File: src/rtl/ov5640_dvp_tx.sv
// ov5640_dvp_tx: OV5640-style DVP transmitter, 24-bit ready/valid pixels out as 3 bytes/pixel with vsync/href framing
//   pclk, rst (async, active high), en (frame start permit, IDLE only)
//   s_tdata/s_tvalid/s_tready/s_tuser(SOF)/s_tlast(EOL) : pixel stream in
//   vsync, href, d[7:0] : registered DVP outputs; underrun, sync_err : one-cycle error pulses
module ov5640_dvp_tx #(
   parameter int H_ACTIVE  = 640,
   parameter int V_ACTIVE  = 480,
   parameter int VSYNC_LEN = 8,
   parameter int V_FRONT   = 16,
   parameter int H_BLANK   = 32,
   parameter int V_BACK    = 16
) (
   input  logic        pclk,
   input  logic        rst,
   input  logic        en,
   input  logic [23:0] s_tdata,
   input  logic        s_tvalid,
   output logic        s_tready,
   input  logic        s_tuser,
   input  logic        s_tlast,
   output logic        vsync,
   output logic        href,
   output logic [7:0]  d,
   output logic        underrun,
   output logic        sync_err
);
   localparam int PW = H_ACTIVE > 1 ? $clog2(H_ACTIVE) : 1;
   localparam int LW = V_ACTIVE > 1 ? $clog2(V_ACTIVE) : 1;
   localparam int M1 = VSYNC_LEN > V_FRONT ? VSYNC_LEN : V_FRONT;
   localparam int M2 = H_BLANK > V_BACK ? H_BLANK : V_BACK;
   localparam int CW = $clog2((M1 > M2 ? M1 : M2) + 1);
   typedef enum logic [2:0] {IDLE, VSYNC, VFRONT, LINE, HBLANK, VBACK} state_t;
   state_t st, st_n;
   logic [CW-1:0] cnt, cnt_n;
   logic [1:0] ph, ph_n;
   logic [PW-1:0] pix, pix_n;
   logic [LW-1:0] line, line_n;
   logic full, h_user, h_last;
   logic [23:0] h_data;
   logic [15:0] sh;
   logic load, consume, err;
   // counters describe the cycle currently on the pins; the *_n values describe the
   // cycle being registered next, so outputs line up with the state they belong to
   always_comb begin
      st_n = st;
      cnt_n = cnt + 1'b1;
      ph_n = ph;
      pix_n = pix;
      line_n = line;
      case (st)
         IDLE: begin
            cnt_n = '0;
            if (full && h_user && en) begin
               st_n = VSYNC;
               line_n = '0;
            end
         end
         VSYNC: if (cnt == CW'(VSYNC_LEN - 1)) begin
            st_n = VFRONT;
            cnt_n = '0;
         end
         VFRONT: if (cnt == CW'(V_FRONT - 1)) st_n = LINE;
         LINE: begin
            cnt_n = '0;
            ph_n = ph == 2'd2 ? 2'd0 : ph + 2'd1;
            if (ph == 2'd2) begin
               pix_n = pix + 1'b1;
               if (pix == PW'(H_ACTIVE - 1)) begin
                  pix_n = '0;
                  if (line == LW'(V_ACTIVE - 1)) st_n = VBACK;
                  else begin
                     st_n = HBLANK;
                     line_n = line + 1'b1;
                  end
               end
            end
         end
         HBLANK: if (cnt == CW'(H_BLANK - 1)) st_n = LINE;
         VBACK: if (cnt == CW'(V_BACK - 1)) st_n = IDLE;
         default: st_n = IDLE;
      endcase
   end
   // a pixel is taken from the holding register whenever byte 0 of a pixel is about to be driven;
   // in IDLE anything that is not a start-of-frame pixel is discarded
   assign load = st_n == LINE && ph_n == 2'd0;
   assign consume = full && (load || (st == IDLE && !h_user));
   assign s_tready = !full || consume;
   assign err = load && full && ((h_last != (pix_n == PW'(H_ACTIVE - 1))) ||
                                 (h_user && !(line_n == '0 && pix_n == '0)));
   always_ff @(posedge pclk or posedge rst) begin
      if (rst) begin
         st <= IDLE;
         cnt <= '0;
         ph <= '0;
         pix <= '0;
         line <= '0;
         full <= 1'b0;
         h_data <= '0;
         h_user <= 1'b0;
         h_last <= 1'b0;
         sh <= '0;
         vsync <= 1'b0;
         href <= 1'b0;
         d <= 8'h00;
         underrun <= 1'b0;
         sync_err <= 1'b0;
      end else begin
         st <= st_n;
         cnt <= cnt_n;
         ph <= ph_n;
         pix <= pix_n;
         line <= line_n;
         if (s_tvalid && s_tready) begin
            full <= 1'b1;
            h_data <= s_tdata;
            h_user <= s_tuser;
            h_last <= s_tlast;
         end else if (consume) full <= 1'b0;
         // an empty register at byte 0 loads zeros so the whole pixel goes out as 00,00,00
         if (load) sh <= full ? h_data[15:0] : 16'h0000;
         vsync <= st_n == VSYNC;
         href <= st_n == LINE;
         d <= st_n != LINE ? 8'h00 : load ? (full ? h_data[23:16] : 8'h00) : ph_n == 2'd1 ? sh[15:8] : sh[7:0];
         underrun <= load && !full;
         sync_err <= err;
      end
   end
endmodule

File: config.mk
export PLATFORM = asap7
export DESIGN_NAME = ov5640_dvp_tx
export DESIGN_NICKNAME = d
export VERILOG_FILES = /design/src/rtl/ov5640_dvp_tx.sv
export SDC_FILE = /design/constraint.sdc
export NUM_CORES = 1
export LEC_CHECK = 0
export ABC_AREA = 1
export BUFFER_PORTS_ARGS = -buffer_cell BUFx2_ASAP7_75t_R
export CAP_MARGIN = 15
export CORE_MARGIN = 2.5
export CORE_UTILIZATION = 40
export CORNER = BC
export CTS_BUF_LIST = BUFx2_ASAP7_75t_R
export DETAILED_ROUTE_END_ITERATION = 6
export GPL_TIMING_DRIVEN = 0
export PLACE_DENSITY_LB_ADDON = 0.3
export REMOVE_ABC_BUFFERS = 1
export SYNTH_ARGS = -nofsm -noshare
export SYNTH_HDL_FRONTEND = slang
export SYNTH_SLANG_ARGS = --single-unit
export TNS_END_PERCENT = 30
File: constraint.sdc
# times in ps, capacitances in fF
create_clock -name pclk -period 470 [get_ports pclk]
set_input_delay 94 -clock pclk [delete_from_list [all_inputs] [get_ports pclk]]
set_output_delay 94 -clock pclk [all_outputs]
set_load 2 [all_outputs]
Yosys cells after proc, flatten, opt, wreduce, memory -nomap -nowiden
Index checks and enable logic that the tools add are counted.

Input port bits: 30. Register bits: 85.

Reductions and logical operators: 23. Muxes and demuxes: 28. Eq/ne operators: 17. Add/sub/neg operators: 4.

Operators with widths (number): two-way mux 9 bit (4); two-way mux 8 bit (4); two-way mux 10 bit (3); two-way mux 3 bit (7); equality test 10 bit, second input constant (2); case mux 3 bit (6 select lines) (1); case mux 9 bit (2 select lines) (1); two-way mux 16 bit (1); case mux 6 bit (2 select lines) (1); logical AND 1 bit (11); adder 10 x 1 -> 10 bit, second input constant (1); logical NOT 10 bit (1); adder 9 x 1 -> 9 bit, second input constant (1); equality test 3 x 2 -> 1 bit, second input constant (3); equality test 9 bit, second input constant (1); logical NOT 9 bit (1); adder 6 x 1 -> 6 bit, second input constant (1); equality test 3 x 1 -> 1 bit, second input constant (2); equality test 3 bit, second input constant (2); equality test 6 x 3 -> 1 bit, second input constant (1); equality test 6 x 4 -> 1 bit, second input constant (1); equality test 6 x 5 -> 1 bit, second input constant (1); two-way mux 6 bit (1); two-way mux 2 bit (2); 12 further kinds (18).

Depth between registers and ports, before layout
Gate-level depths: netlist of run 1.

Depth after elaboration: 12. Mapped depth: 14. Mapped depth without buffers: 14.

Least setup slack after synthesis of run 1
Ideal clock, no wire load.

Kind: input -> output. Start: input port en. End: output port s_tready. Required time: 376.0 ps. Cell stages on the path: 8. Buffers on the path: 0. Path slack: 170.2 ps. Arrival: 205.8 ps. Cells stage by stage: NAND3x2 > NOR2x1 > AO21x2 > NOR2x1 > NAND2x2 > NAND3x2 > AND2x2 > INVx1.

Longest elaborated chain between the ends: 8.

RTL lines: from (decl) (line 15) `input logic en,`; logical AND 1 bit (line 53) `if (full && h_user && en) begin`; two-way mux 3 bit (line 53); case mux 3 bit (6 select lines) (line 50) `case (st)`; net st_n[0] (line 33) `state_t st, st_n;`; equality test 3 x 2 -> 1 bit (line 85) `assign load = st_n == LINE && ph_n == 2'd0;`; logical AND 1 bit (line 85); logical OR 1 bit (line 86) `assign consume = full && (load || (st == IDLE && !h_user));`; logical AND 1 bit (line 86); logical OR 1 bit (line 87) `assign s_tready = !full || consume;`; to (decl) (line 18) `output logic s_tready,`.

The timed path passes the listed nets, and every way through them passes these cells.

Final worst setup path of run 1
Start: register full. End: output port s_tready.

Longest elaborated chain between the ends: 9. Elaborated cells between the ends (all ways): 10. Those cells by class: eq/ne (1); mux (2); reduce/logical (7).

RTL lines: from (decl) (line 38) `logic full, h_user, h_last;`; from (signal assigned) (line 97) `full <= 1'b0;`; from (signal assigned) (line 114) `full <= 1'b1;`; from (signal assigned) (line 118) `end else if (consume) full <= 1'b0;`; logical AND 1 bit (2 in series) (line 53); two-way mux 3 bit (line 53); case mux 3 bit (6 select lines) (line 50); net st_n[0] (line 33); equality test 3 x 2 -> 1 bit (line 85); logical AND 1 bit (line 85); logical OR 1 bit (line 86); logical AND 1 bit (line 86); logical OR 1 bit (line 87).

The timed path passes the listed nets, and every way through them passes these cells.

==> results of run 1 <==
-- final cells by class --
class	instances	area [um2]	area share [%]
multi-input combinational	305	33.0	40.5
tap	96	2.80	3.43
inverter	67	3.05	3.74
sequential	85	32.2	39.5
tie	85	3.72	4.56
clock inverter	7	1.62	1.98
timing repair buffer	47	4.49	5.50
clock buffer	9	0.656	0.804
-- through the flow --
stage                     power (uW)  setup slack, ps  cell area [um2]  util (%)  std cells
after detailed placement         306              101             79.3      46.6        685
after floorplan                  288             81.3             72.0         -        542
after CTS                        460             53.2             81.6      48.0        701
after global routing             474             42.1             81.6      48.0        701
after global placement           305             23.5             77.9      45.8        680
final                            455             57.7             81.6      48.0        701
-- worst max-delay path, stage by stage, from the launching register on --
cell and delay (ps):
DFFASRHQNx1 81, INVx3 21, NAND3x2 18, NOR2x1 20
AO21x2 25, NOR2x1 12, NAND2x2 11, NAND3x2 33
AND2x2 23, INVx1 6, BUFx2 15
-- worst min path at each step --
stage	from	to
floorplan	h_user	h_user
global placement	h_user	h_user
detailed placement	h_user	h_user
CTS	h_data[1]	sh[1]
global route	h_data[2]	sh[2]
finish	h_data[8]	sh[8]
-- routing by layer --
layer  vias to the layer above  global-route usage, %  wire, um
M7                           -                      0         0
M6                           0                      0         0
M5                           0                   1.93        55
M4                          40                   1.69        92
M3                         142                   9.35       589
M2                        2357                   10.3       471
M1                        1661                      -         -
-- power by group through the flow --
| stage | logic [uW] | clock network (uW) | registers (uW) |
|---|---|---|---|
| 2_1_floorplan | 46.6 | 0 | 241 |
| 3_3_place_gp | 60.6 | 0 | 244 |
| 3_5_place_dp | 63.5 | 0 | 243 |
| 4_1_cts | 63.5 | 159 | 237 |
| 5_1_grt | 67.3 | 168 | 238 |
| 6_report | 62.9 | 156 | 237 |
-- flip-flops by register name, indices dropped and copies added, names as in the netlist --
name and cells:
underrun 1, d 8, h_user 1, cnt 6, pix 10, sh 16
sync_err 1, href 1, ph 2, line 9, full 1, h_data 24
vsync 1, st 3, h_last 1
-- cell families (layout without fill, tap and decap cells) --
group	count (synthesis)	after routing	synth area share, %
and+or+nand+nor	190	190	27.2
AOI/OAI and AO/OA	107	107	18.4
DFF	85	85	46.4
buffers and inverters	80	130	6.04
xor gates and xnor gates	8	8	1.87
other	1	85	0.0629
-- placed cells by master (no fill, tap or decap), drive strengths merged, types with 3 or more instances in the layout --
master,synthesis,layout
AND3,10,10
OA21,5,5
CKINVDC,0,4
OR4,3,3
OAI21,52,52
AOI21,27,27
AO21,5,5
NOR2,67,67
INV,67,70
OAI22,17,17
BUF,13,56
TIEHI,1,85
NOR3,5,5
NAND3,9,9
DFFASRHQN,85,85
NAND2,80,80
XOR2,6,6
AND2,12,12
==> results.toml, run 1 <==
[run_status]
outcome = "finished clean"

[power]
power_frac_clock_pct = 34.2
power_frac_seq_pct = 52.0
pwr_cell_area_nw_per_um2 = 5580
switching_power_uw = 167
leakagePower_uw = 0.0375
pwr-share-comb_pct = 13.8
p_sw_share_pct = 36.7
power.ir.vdd_worst_uv = 1780
cell_internal_pwr_uw = 288

[routing]
dr.first_iter.drc_count = 83
drt-total-wl_mm = 1.21
drc_violations_left = 0
drt_first_pass_iters = 3
via_per_inst = 5.99
detail-route-antenna-nets = 0
via_total_after_detailed_routing = 4200
wire_per_inst_um = 1.72

[clock_tree]
cts_root_buf = "BUFx2"
insertion_delay_ps = 52
numCtsBuffers = 9
cts_buffer_depth = 2
tritoncts_clock_tree = "done"
holdBufCountCts = 0
post-cts-setup-buffer-count = 0
cts_num_sinks = 85
cts-htree-levels = 3
cts.clk_slew.worst_paths_ps = 36
postCtsResizedCells = 0

[logic_synthesis]
yosys_warnings = 1
seq_cells_post_synth = 85
yosys.area.top_type_share_pct = 46.4
synth_seq_area_share_pct = 46.4
netlist_area_um2 = 69.5
cell_count_after_synthesis = 471
synth_area_per_cell_um2 = 0.148
async_flop_share_pct = 100
synth_commonest_cells = "DFFASRHQNx1 (85), NAND2x1 (74), INVx1 (62)"
synth_top_area_cell = "DFFASRHQNx1"
synth.distinct_cells = 33
leading_cell_type_by_number_of_instances_after_synthesis = "DFFASRHQNx1"
ys_top_cells_by_area = "DFFASRHQNx1 (46%), NAND2x1 (9.3%), OAI21x1 (8.7%)"
synth_top_flop_cell = "DFFASRHQNx1"

[sta]
fin_crit_sh_pct = 87.7
tns_ps = 0
fin_worst_skew_ps = 5.71
peak_clock_frequency_supported_by_timing_mhz = 2430
worstMarginPinSlew_ps = 92.9
timing.final.setup_violations = 0
period_minus_slack_ps = 412
timing.final.max_slew_violations = 0
final_hold_viol_count = 0
slew-limit-headroom_pct = 71.0
whs_ps = 38.2
grt_setup_unrepaired = "no"

[setup_path]
cp_data_arrival_time_ps = 318
timing.reg2reg.worst_path_depth = 10
rr_startpoint = "full"
crit_path_end_kind = "output port"
rrSetupSlack_ps = 104
cp-startpoint = "full"
crit_path_end = "s_tready"
critical_path.reg2reg.endpoint = "sh[0]"
path_max_fanout = 13
cp-start-kind = "register"
critical_path_required_ps = 376
path_class = "reg2out"

[floorplan]
num_rows = 48
die_height_um = 18.2
starting_density_of_the_core_pct = 40.9
die_x_um = 18.2
floorplan.die_area_um2 = 331
design.core.area_um2 = 170
design.portCount = 43

[placement]
gp_routability_congestion = 0.561
hpwl_um = 966
port_buffers = 42

[grt]
grt_start_max_net_pins = 43
grt_remaining_overflow = 0
grt_pass1_vias = 4165
first_pass_grt_wire_length_mm = 2.03
grt_util_all_layers_pct = 4.77

[finish]
area_growth_syn_to_layout_pct = 17.4
final_layout_size_suffix_gt1_share_pct = 18.5
fillCellCount = 916
antennaDiodeCount = 0
design.final.nets = 630

[hold_path]
holdPathStages = 1
min_path_type = "reg2reg"

[run]
max_cap_violation_count = 0
Power figures use the tool's default switching activity.
==> inputs of run 2 (changes only) <==
--- a/config.mk
+++ b/config.mk
@@ -8,7 +8,8 @@
 export ABC_AREA = 1
 export BUFFER_PORTS_ARGS = -buffer_cell BUFx2_ASAP7_75t_R
 export CAP_MARGIN = 15
-export CORE_MARGIN = 2.5
+export CORE_ASPECT_RATIO = 1.75
+export CORE_MARGIN = 0.5
 export CORE_UTILIZATION = 40
 export CORNER = BC
 export CTS_BUF_LIST = BUFx2_ASAP7_75t_R
==> results.toml, run 2 (synthesized netlist as in run 1, its figures left out) <==
[sta]
period_minus_slack_ps = 412
tns_ps = 0
grt_setup_unrepaired = "no"
slew-limit-headroom_pct = 63.0
worstMarginPinSlew_ps = 118
timing.final.setup_violations = 0
fin_crit_sh_pct = 87.8
peak_clock_frequency_supported_by_timing_mhz = 2420
final_hold_viol_count = 0
fin_worst_skew_ps = 5.36
timing.final.max_slew_violations = 0
whs_ps = 35.4

[power]
power.total_uw = 432
leakagePower_uw = 0.0371
pwr_cell_area_nw_per_um2 = 5310
power.ir.vdd_worst_uv = 1410

[grt]
gr-usage-m4_pct = 1.40
grt_pass1_vias = 4294
grt_remaining_overflow = 0
grt_most_used_layer = "M3"
grtUsagem3_pct = 17.5
gr-usage-m2_pct = 13.9
first_pass_grt_wire_length_mm = 1.94
grt_util_all_layers_pct = 7.48
grt_start_max_net_pins = 38

[setup_path]
path_cells = "INVx3 -> NAND3x2 -> NOR2x1 -> AO21x2 -> NOR2x1 -> NAND2x2 -> NAND3x2 -> AND2x2 -> INVx1 -> BUFx2"
crit_path_end_kind = "output port"
path_max_fanout = 13
critical-path-max-stage-delay_ps = 80
critical-path-top-delay-family = "simple AND/OR/NAND/NOR gates"
crit_buf_inv = 3
rr_startpoint = "full"
rrSetupSlack_ps = 105
timing.reg2reg.worst_path_depth = 10
critical_path.reg2reg.endpoint = "sh[12]"
path_class = "reg2out"
critical_path_required_ps = 376
cp_data_arrival_time_ps = 318
cp-start-kind = "register"
cp_slowest_cell = "DFFASRHQNx1"

[floorplan]
die_height_um = 18.4
floorplan.die_area_um2 = 202
starting_density_of_the_core_pct = 40.7
die_x_um = 11.0
design.portCount = 43
num_rows = 64
design.core.area_um2 = 171

[finish]
max_reg_flops = 24
antennaDiodeCount = 0
fin_cells = 733
most-common-layout-cells = "DFFASRHQNx1 (85), TIEHIx1 (85), NAND2x1 (74)"
largest_registers = "h_data (24), sh (16), pix (10)"
max_flop_register = "h_data"
final_layout_size_suffix_gt1_share_pct = 18.5
area_growth_syn_to_layout_pct = 17.0
post-route-cell-area_um2 = 81.3
design.final.nets = 630

[run_status]
outcome = "finished clean"

[routing]
via_total_after_detailed_routing = 4240
wire_per_inst_um = 1.58
via_per_inst = 5.78
dr.first_iter.drc_count = 57
drt-total-wl_mm = 1.16
drc_violations_left = 0
drt_first_pass_iters = 3
detail-route-antenna-nets = 0

[hold_path]
min_path_type = "reg2reg"
hold_path_startpoint = "h_data[2]"
holdPathStages = 1
hold-path-endpoint = "sh[2]"

[placement]
placed_cells = 717
gp_routability_congestion = 0.534
hpwl_um = 927
dpl_cell_area_um2 = 80.1
port_buffers = 42

[clock_tree]
tritoncts_clock_tree = "done"
postCtsResizedCells = 0
cts_num_sinks = 85
holdBufCountCts = 0
numCtsBuffers = 9
post-cts-setup-buffer-count = 0
cts_buffer_depth = 2
cts_root_buf = "BUFx2"
insertion_delay_ps = 50
cts-htree-levels = 3
cts.clk_slew.worst_paths_ps = 33

[run]
max_cap_violation_count = 0
==> run 2: cell types whose count changed in the layout (fill, tap and decap cells not counted) <==
cell / previous run / this run
BUFx12f: 3 / 1
INVx4: 0 / 1
CKINVDCx6p67: 3 / 0
BUFx10: 0 / 2
INVx2: 4 / 7
CKINVDCx5p33: 1 / 0
==> run 2: worst max path at each step <==
stage | start | endpoint | slack, ps | cells after the start
2_1_floorplan | en | h_data[0] | 81 | 9
3_3_place_gp | en | h_data[1] | 24 | 10
3_5_place_dp | en | sh[4] | 102 | 10
4_1_cts | full | s_tready | 55 | 10
5_1_grt | ph[1] | s_tready | 41 | 12
6_report | full | s_tready | 58 | 10
==> run 2: final cells by class <==
| class | instances | area, um2 |
|---|---|---|
| fillers | 920 | 89.5 |
| multi-input cells | 305 | 33.0 |
| flip-flops and latches | 85 | 32.2 |
| repair buffers | 47 | 4.37 |
| well taps | 128 | 3.73 |
| tie cells | 85 | 3.72 |
| inverters | 67 | 3.05 |
| clock buffers | 9 | 0.656 |
| clock inverters | 7 | 0.510 |
==> run 2: stage by stage <==
stage                     utilization (%)  setup slack [ps]
after floorplan                         -              81.3
after global placement               46.1              24.4
after detailed placement             46.9               102
after CTS                            47.6              54.6
after global routing                 47.6              40.6
final                                47.6              57.5
==> run 2: metal layers <==
layer | share of wire, % | routed length (um)
M4 | 4.6 | 53
M2 | 33 | 380
M3 | 59 | 690
M7 | 0 | 0
M5 | 3.2 | 37
M6 | 0 | 0
==> run 2: worst reg2reg max path, delay by kind of cell (launching register included) <==
family / cells / stage delay [ps]
AO/OA/AOI/OAI: 2 / 51
buffers and inverters: 2 / 71
flip-flops: 1 / 80
AND/OR/NAND/NOR: 6 / 157
==> run 2: power breakdown <==
group / switching, uW / leakage (uW) / total [uW] / internal (uW)
combinational: 34.9 / 0.0268 / 62.8 / 27.8
sequential: 18.1 / 0.00951 / 237 / 218
clock: 98.5 / 0.000734 / 132 / 33.8
==> inputs of run 3 (changes only) <==
--- a/config.mk
+++ b/config.mk
@@ -8,9 +8,9 @@
 export ABC_AREA = 1
 export BUFFER_PORTS_ARGS = -buffer_cell BUFx2_ASAP7_75t_R
 export CAP_MARGIN = 15
-export CORE_ASPECT_RATIO = 1.75
+export CORE_ASPECT_RATIO = 1.2
 export CORE_MARGIN = 0.5
-export CORE_UTILIZATION = 40
+export CORE_UTILIZATION = 45
 export CORNER = BC
 export CTS_BUF_LIST = BUFx2_ASAP7_75t_R
 export DETAILED_ROUTE_END_ITERATION = 6
==> results.toml, run 3 (synthesized netlist as in run 1, its figures left out) <==
[run_status]
outcome = "finished clean"

[setup_path]
timing.reg2reg.worst_path_depth = 10
rr_startpoint = "full"
path_class = "reg2out"
cp_data_arrival_time_ps = 319
path_max_fanout = 13
critical_path_required_ps = 376
cp-start-kind = "register"
rrSetupSlack_ps = 104
critical_path.reg2reg.endpoint = "sh[6]"
crit_path_end_kind = "output port"

[sta]
timing.final.max_slew_violations = 0
tns_ps = 0
period_minus_slack_ps = 413
fin_worst_skew_ps = 6.56
peak_clock_frequency_supported_by_timing_mhz = 2420
fin_crit_sh_pct = 87.9
slew-limit-headroom_pct = 71.5
grt_setup_unrepaired = "no"
worstMarginPinSlew_ps = 91.3
final_hold_viol_count = 0
timing.final.setup_violations = 0

[placement]
port_buffers = 42
hpwl_um = 845
dpl_cell_area_um2 = 79.4
gp_routability_congestion = 0.560

[hold_path]
min_path_type = "reg2reg"
hold-path-endpoint = "sh[10]"
hold_path_startpoint = "h_data[10]"
holdPathStages = 1

[routing]
drt-total-wl_mm = 1.08
wire_per_inst_um = 1.53
dr.first_iter.drc_count = 40
via_total_after_detailed_routing = 4163
drc_violations_left = 0
drt_first_pass_iters = 6
via_per_inst = 5.90
detail-route-antenna-nets = 0

[finish]
design.final.nets = 630
largest_registers = "h_data (24), sh (16), pix (10)"
final_layout_size_suffix_gt1_share_pct = 18.5
antennaDiodeCount = 0
post-route-cell-area_um2 = 80.9
max_reg_flops = 24
most-common-layout-cells = "DFFASRHQNx1 (85), TIEHIx1 (85), NAND2x1 (74)"
area_growth_syn_to_layout_pct = 16.4
max_flop_register = "h_data"

[grt]
grt_remaining_overflow = 0
first_pass_grt_wire_length_mm = 1.83
grt_start_max_net_pins = 40
grt_util_all_layers_pct = 7.91
grt_pass1_vias = 4116

[clock_tree]
cts_root_buf = "BUFx2"
post-cts-setup-buffer-count = 0
holdBufCountCts = 0
cts-htree-levels = 3
tritoncts_clock_tree = "done"
cts_buffer_depth = 2
numCtsBuffers = 9
postCtsResizedCells = 0
insertion_delay_ps = 52
cts_num_sinks = 85
cts.clk_slew.worst_paths_ps = 35

[floorplan]
num_rows = 50
die_x_um = 12.3
design.portCount = 43
floorplan.die_area_um2 = 180
starting_density_of_the_core_pct = 45.6
design.core.area_um2 = 152
die_height_um = 14.6

[power]
pwr_cell_area_nw_per_um2 = 5440
power.ir.vdd_worst_uv = 2010
leakagePower_uw = 0.0374

[run]
max_cap_violation_count = 0
[run 3: final cells by class]
class                      instances  area [um2]
clock buffer                       9       0.656
clock inverter                     7       0.816
fill                             804        71.5
inverter                          67        3.05
multi-input combinational        305        33.0
sequential                        85        32.2
tap                              100        2.92
tie                               85        3.72
timing repair buffer              47        4.49
[run 3: how the worst max path moves through the flow]
stage               startpoint  slack [ps]         end
floorplan                   en          81   h_data[0]
global placement            en          28  h_data[10]
detailed placement          en         100       sh[0]
CTS                       full          55    s_tready
global route              full          44    s_tready
finish                    full          57    s_tready
[run 3: critical path: stages, from the launching register on]
cell and delay, ps:
DFFASRHQNx1 82, INVx3 21, NAND3x2 18, NOR2x1 20, AO21x2 24, NOR2x1 11, NAND2x2 11, NAND3x2 34
AND2x2 21, INVx1 7, BUFx2 16
[run 3: per-stage QoR]
| stage | std cells | setup WS (ps) | power, uW | hold WS, ps | util, % |
|---|---|---|---|---|---|
| final | 705 | 56.7 | 440 | 36.5 | 53.1 |
| after global routing | 705 | 43.9 | 455 | 36.3 | 53.1 |
| after CTS | 705 | 55.2 | 443 | 36.2 | 53.1 |
| after detailed placement | 689 | 100 | 306 | 39.0 | 52.1 |
| after global placement | 684 | 28.0 | 304 | 38.4 | 51.2 |
| after floorplan | 542 | 81.3 | 288 | 36.9 | - |
[run 3: report_power, final]
group / leakage, uW / switching, uW / internal [uW]
Combinational: 0.0270 / 34.8 / 27.9
Clock: 0.000844 / 104 / 36.8
Sequential: 0.00951 / 18.0 / 218
Total: 0.0374 / 157 / 283
[run 3: per-layer routing]
layer	part of all wire (%)	vias up	GRT usage (%)	wire, um
M7	0	-	0	0
M2	37	2310	16.5	399
M4	4.4	36	1.30	47
M5	2.9	0	2.83	31
M3	56	156	17.7	600
M1	-	1661	-	-
M6	0	0	0	0
